[config.mk]
export PLATFORM = asap7
export DESIGN_NAME = switch_debounce4
export DESIGN_NICKNAME = d
export VERILOG_FILES = /design/src/rtl/switch_debounce4.sv
export SDC_FILE = /design/constraint.sdc
export NUM_CORES = 1
export LEC_CHECK = 0
export ABC_AREA = 1
export BUFFER_PORTS_ARGS = -buffer_cell BUFx2_ASAP7_75t_R
export CORE_MARGIN = 2.5
export CORE_UTILIZATION = 30
export CORNER = WC
export DETAILED_ROUTE_END_ITERATION = 8
export GPL_ROUTABILITY_DRIVEN = 0
export HOLD_SLACK_MARGIN = 15.0
export PLACE_DENSITY = 0.54
export SYNTH_ARGS = -nofsm -noshare
export SYNTH_HDL_FRONTEND = slang
export SYNTH_SLANG_ARGS = --single-unit
[constraint.sdc]
# times in ps, capacitances in fF
create_clock -name CLK -period 531 [get_ports CLK]
set_clock_uncertainty 5 [all_clocks]
set_input_delay 106.2 -clock CLK [delete_from_list [all_inputs] [get_ports CLK]]
set_output_delay 106.2 -clock CLK [all_outputs]
set_load 2 [all_outputs]
[src/rtl/switch_debounce4.sv]
// Multi-channel switch debouncer: two-flop synchronizer, per-channel stability counter,
// optional registered RISE/FALL/CHANGED pulses enabled by SWITCH_DEBOUNCE4_EDGE_DETECT_EN.
module switch_debounce4 #(
    parameter int WIDTH    = 4,
    parameter int CNT_BITS = 16
) (
    input  logic             CLK,
    input  logic             RESETN,
    input  logic [WIDTH-1:0] I,
    output logic [WIDTH-1:0] O,
    output logic [WIDTH-1:0] RISE,
    output logic [WIDTH-1:0] FALL,
    output logic             CHANGED
);

    localparam logic [CNT_BITS-1:0] MAX = '1;

    logic [WIDTH-1:0]    sync_a;
    logic [WIDTH-1:0]    sync_b;
    logic [CNT_BITS-1:0] cnt [WIDTH];
    logic [WIDTH-1:0]    flip;

    // A channel flips only after a full run of MAX+1 mismatching synchronized cycles.
    always_comb begin
        flip = '0;
        for (int k = 0; k < WIDTH; k++) begin
            flip[k] = (sync_b[k] != O[k]) && (cnt[k] == MAX);
        end
    end

    always_ff @(posedge CLK) begin
        if (!RESETN) begin
            sync_a <= '0;
            sync_b <= '0;
            O      <= '0;
            for (int k = 0; k < WIDTH; k++) begin
                cnt[k] <= '0;
            end
        end else begin
            sync_a <= I;
            sync_b <= sync_a;
            for (int k = 0; k < WIDTH; k++) begin
                if (sync_b[k] == O[k]) begin
                    cnt[k] <= '0;
                end else if (cnt[k] == MAX) begin
                    O[k]   <= ~O[k];
                    cnt[k] <= '0;
                end else begin
                    cnt[k] <= cnt[k] + 1'b1;
                end
            end
        end
    end

`ifdef SWITCH_DEBOUNCE4_EDGE_DETECT_EN
    // Pulses are registered alongside O, so they appear in the cycle right after O changes.
    always_ff @(posedge CLK) begin
        if (!RESETN) begin
            RISE    <= '0;
            FALL    <= '0;
            CHANGED <= 1'b0;
        end else begin
            RISE    <= flip & ~O;
            FALL    <= flip & O;
            CHANGED <= |flip;
        end
    end
`else
    assign RISE    = '0;
    assign FALL    = '0;
    assign CHANGED = 1'b0;
`endif

endmodule

==> metrics, run 1 <==
Critical Path AT=533 ps; layout net count=424; Routed M3 length=319 um; global route total overflow=0; Setup crit end kind=flop; final setup vio count=0; drt pass-1 iters=2; Area contributors post-synth=DFFHQNx1 (40%), NOR2x1 (13%), XOR2x2 (6.4%), NAND2x1 (5.5%), XNOR2x2 (4.6%); Hold Path Class=primary input to flop; maxcap violations=0; Initial Utilization=0.310; post-DP HPWL=524 um; Fmax=2200 MHz; YS warnings=1; Mapped Area=55.4 sq um; Crit Path Category=flop to flop; relative slew slack=0.194; CTS Buf Count=9; Root Driver=BUFx4; startpoint types=flop; gr usage total=0.0269; post-synthesis cell type count=25; synthesized flop and latch total=76; M2 wire length=294 um; die area=345 sq um; worst slew pin tran=258 ps; # clock sinks=76; drt wl/cell=1.31 um; RSZ-0062 raised after global routing=false; core area=179 sq um; Worst-Skew Late Latency=93 ps; Final Hold Fails=0; setup tns final=0 ps; area grow syn2layout=8.77%; port buffer count=9; chip height=18.6 um; Seq/Total Area, Yosys=0.400; Synth top area share=0.400; first-pass GRT wire length=1220 um; PD cells=4140 mW/mm^2; Resize count post-CTS=0; Reg clk slew, reported paths=39 ps; vias per std cell=5.26; fraction of layout cells with a size suffix above 1=0.279; IO Pins=19; VDD IR max=1.20 mV; Post-Syn Instances=400; Critical Path RT=610 ps; CTS Hold Buffers Added=0; Total Wirelength=681 um; period utilization=0.855; # DRC=0; Leak=639 nW; Fill cells=811; drt first-iter violations=25; outcome=finished, final reports clean; cell accounting for the most synthesized area=DFFHQNx1; Slew Limit Fails=0; vias=2739; TritonCTS clock tree=built; largest net degree at the start of global routing=15; Period minus WS final=454 ps; Clock Path Buffers=2; final design utilization=0.337; Setup Buffers After CTS=0; Synth Area per Inst=0.138 sq um; H-tree levels=3; vias in the first global route=2844; Core Rows=49; Die Wd=18.6 um; # diodes=0; Routed Antenna Nets=0; Crit Path Max Fanout=14; DR WL M4=45 um
==> logic make-up (layout without fill, tap and decap cells) <==
kind of cell	count (synthesis)	after routing	synth area share
xor+xnor	38	38	0.110
simple gates	183	183	0.345
buf+inv	63	78	0.0666
flops	76	76	0.400
compound gates	39	39	0.0774
other cells	1	9	0.000790
==> layout by cell type (no fill, tap or decap), drive strengths merged, types with 8 or more instances in the layout <==
cell type / Yosys / routed
AND2: 15 / 15
AND3: 10 / 10
AOI21: 12 / 12
BUF: 14 / 24
DFFHQN: 76 / 76
INV: 49 / 54
NAND2: 43 / 43
NAND3: 8 / 8
NOR2: 90 / 90
NOR3: 11 / 11
OA21: 12 / 12
OAI21: 12 / 12
TIELO: 1 / 9
XNOR2: 16 / 16
XOR2: 22 / 22
==> flip-flops by register name, indices dropped and copies added (netlist names) <==
name    count
cnt        64
O           4
sync_a      4
sync_b      4
==> critical path, stage by stage, from the launching register on <==
cell      delay (ps)
DFFHQNx1         118
NOR3x2            41
NAND2x2           33
NOR2x2            34
NAND2x2           29
OAI21x1          124
NOR2x1            56
==> synthesized netlist by cell type, drive strengths merged <==
library cell,instances
NOR2,90
DFFHQN,76
INV,49
NAND2,43
XOR2,22
XNOR2,16
AND2,15
BUF,14
AOI21,12
OA21,12
OAI21,12
NOR3,11
AND3,10
NAND3,8
AO21,3
OR3,3
OR4,2
OR2,1
TIELO,1
==> area by class of cell <==
class | count | area (sq um) | share of cell area
multi-input combinational | 260 | 29.5 | 0.490
sequential | 76 | 22.2 | 0.368
tap | 98 | 2.86 | 0.0474
inverter | 49 | 2.14 | 0.0356
clock buffer | 11 | 1.79 | 0.0298
timing repair buffer | 13 | 0.948 | 0.0157
clock inverter | 5 | 0.452 | 0.00750
tie | 9 | 0.394 | 0.00653
==> per-layer routing <==
metal,part of all wire,vias up,global-route usage
M1,-,1236,-
M2,0.43,1427,0.0573
M3,0.47,50,0.0493
M4,0.066,26,0.0139
M5,0.031,0,0.0119
M6,0,0,0
M7,0,-,0
==> report_power, final <==
| group | switching [mW] | internal, mW | leakage [nW] | total (mW) |
|---|---|---|---|---|
| Combinational | 0.00391 | 0.00217 | 404 | 0.00649 |
| Sequential | 0.000652 | 0.133 | 193 | 0.134 |
| Clock | 0.0510 | 0.0576 | 42.1 | 0.109 |
| Total | 0.0556 | 0.193 | 639 | 0.249 |
==> worst paths after layout <==
path                              endpoint  cells past startpoint       from  slack [ps]
worst max-delay path            cnt[0][10]                      6  cnt[0][1]          77
worst min-delay path             sync_a[0]                      2       I[0]          32
worst max register to register  cnt[0][10]                      6  cnt[0][1]          77
worst min register to register   sync_b[0]                      1  sync_a[0]          66
==> per-stage QoR <==
step,instance area [sq um],setup WS (ps),instances,hold WS [ps],power (mW)
3_5_place_dp,58.0,78.0,505,67.1,0.146
5_1_grt,60.2,51.7,521,22.0,0.257
4_1_cts,60.2,69.6,521,26.5,0.252
6_report,60.2,76.9,521,31.6,0.249
3_3_place_gp,58.0,84.7,505,67.5,0.146
2_1_floorplan,55.7,132,408,66.7,0.147
Power figures use the tool's default switching activity.
==> inputs of run 2 (changes only) <==
CORE_MARGIN = 0.5   (was 2.5)
CTS_CLUSTER_SIZE = 24   (was unset)
SETUP_SLACK_MARGIN = 10.0   (was unset)
==> run 2 against run 1 <==
Compared with the run above:
- die area fell by 38%
- worst setup slack improved by 22 ps
- cell area fell by 0.27%
- critical path type unchanged
- highest routed layer unchanged
==> metrics, run 2 (synthesis results as in run 1) <==
Resize count post-CTS=0; Setup crit end kind=flop; CTS Hold Buffers Added=0; most frequent cells in the layout=NOR2x1 (81), DFFHQNx1 (76), INVx1 (49), NAND2x1 (35), XOR2x2 (22); VDD IR max=1.21 mV; Die Wd=14.6 um; Critical Path, Cell by Cell=NOR2x2 -> NAND2x2 -> NOR3x2 -> NAND2x2 -> OAI21x1 -> NOR2x1; most used cell, CP=NAND2x2; H-tree levels=3; Routed Antenna Nets=0; Final Hold Fails=0; relative slew slack=0.206; # diodes=0; Worst R2R Path Depth=6; TritonCTS clock tree=built; Clock Path Buffers=2; drt wl/cell=1.25 um; period utilization=0.814; outcome=finished, final reports clean; slowest stage delay, CP=120 ps; Crit-path slowest cell=OAI21x1; maxcap violations=0; post-DP HPWL=500 um; first-pass GRT wire length=1170 um; Reg clk slew, reported paths=35 ps; setup tns final=0 ps; Total Wirelength=650 um; PD cells=3950 mW/mm^2; Core Rows=50; core area=182 sq um; RSZ-0062 raised after global routing=false; chip height=14.6 um; Root Driver=BUFx4; layout net count=424; startpoint types=flop; largest net degree at the start of global routing=16; Leak=635 nW; Cell Area, Placed=58.1 sq um; final setup vio count=0; port buffer count=9; Hold Path Depth=2; Crit Path Max Fanout=15; worst slew pin tran=254 ps; Finished Cell Area=60.1 sq um; vias per std cell=5.33; area grow syn2layout=8.48%; # clock sinks=76; Total Power Consumption=0.238 mW; Crit Path Category=flop to flop; CTS Buf Count=9; Critical Path RT=607 ps; Critical Path Stages=6; Period minus WS final=432 ps; gr usage total=0.0428; # DRC=0; Worst-Skew Late Latency=92 ps; vias=2782; fraction of layout cells with a size suffix above 1=0.277; Hold Path Class=primary input to flop; Largest register FFs=64; family with the most delay on the worst path=simple AND/OR/NAND/NOR gates; Slew Limit Fails=0; placed cells=507; largest register by flop count=cnt; final design utilization=0.330; IO Pins=19; drt first-iter violations=27; Setup Buffers After CTS=0; commonest non-fill, non-tap cell in the layout=NOR2x1; drt pass-1 iters=3; CP bufs+invs=0; Critical Path AT=509 ps; vias in the first global route=2804; final non-filler cell total=522; Fmax=2310 MHz; global route total overflow=0; die area=213 sq um; Initial Utilization=0.304
-- run 2: changes by cell type in the layout (fill, tap and decap cells not counted), sizes merged --
cell,change
BUF,+3
INV,-4
-- run 2: through the flow --
stage          hold WS (ps)  setup slack (ps)
4_1_cts                28.8              89.5
3_5_place_dp           67.6              97.0
6_report               33.6              98.7
5_1_grt                24.0              75.4
2_1_floorplan          66.7               132
3_3_place_gp           67.3               107
-- run 2: where the power goes --
group          internal [mW]  leakage, nW  total, mW  switching (mW)
clock                 0.0521         35.5     0.0967          0.0446
sequential             0.133          193      0.134        0.000629
combinational        0.00225          407    0.00657         0.00391
-- run 2: worst reg2reg max path, stage by stage, from the launching register on --
cell and delay [ps]:
DFFHQNx1 104, NOR2x2 36, NAND2x2 28, NOR3x2 46, NAND2x2 24, OAI21x1 121
NOR2x1 56
-- run 2: layout make-up --
cell class | count | area (sq um)
sequential | 76 | 22.2
inverter | 49 | 2.14
multi-input combinational | 260 | 29.5
timing repair buffer | 13 | 1.02
fill | 830 | 122
clock inverter | 1 | 0.102
tie | 9 | 0.394
clock buffer | 14 | 1.85
tap | 100 | 2.92
-- run 2: worst paths after layout --
| path | from | to | slack (ps) |
|---|---|---|---|
| worst max-delay path | cnt[2][0] | cnt[2][10] | 99 |
| worst min-delay path | I[0] | sync_a[0] | 34 |
| worst max register to register | cnt[2][0] | cnt[2][10] | 99 |
| worst min register to register | sync_a[0] | sync_b[0] | 64 |
-- run 2: routing by layer --
metal | wire [um] | global-route usage | vias to the layer above | part of all wire
M3 | 311 | 0.0818 | 49 | 0.48
M5 | 15 | 0.0144 | 0 | 0.023
M7 | 0 | 0 | - | 0
M4 | 29 | 0.0202 | 18 | 0.045
M2 | 293 | 0.0934 | 1480 | 0.45
M1 | - | - | 1235 | -
M6 | 0 | 0 | 0 | 0
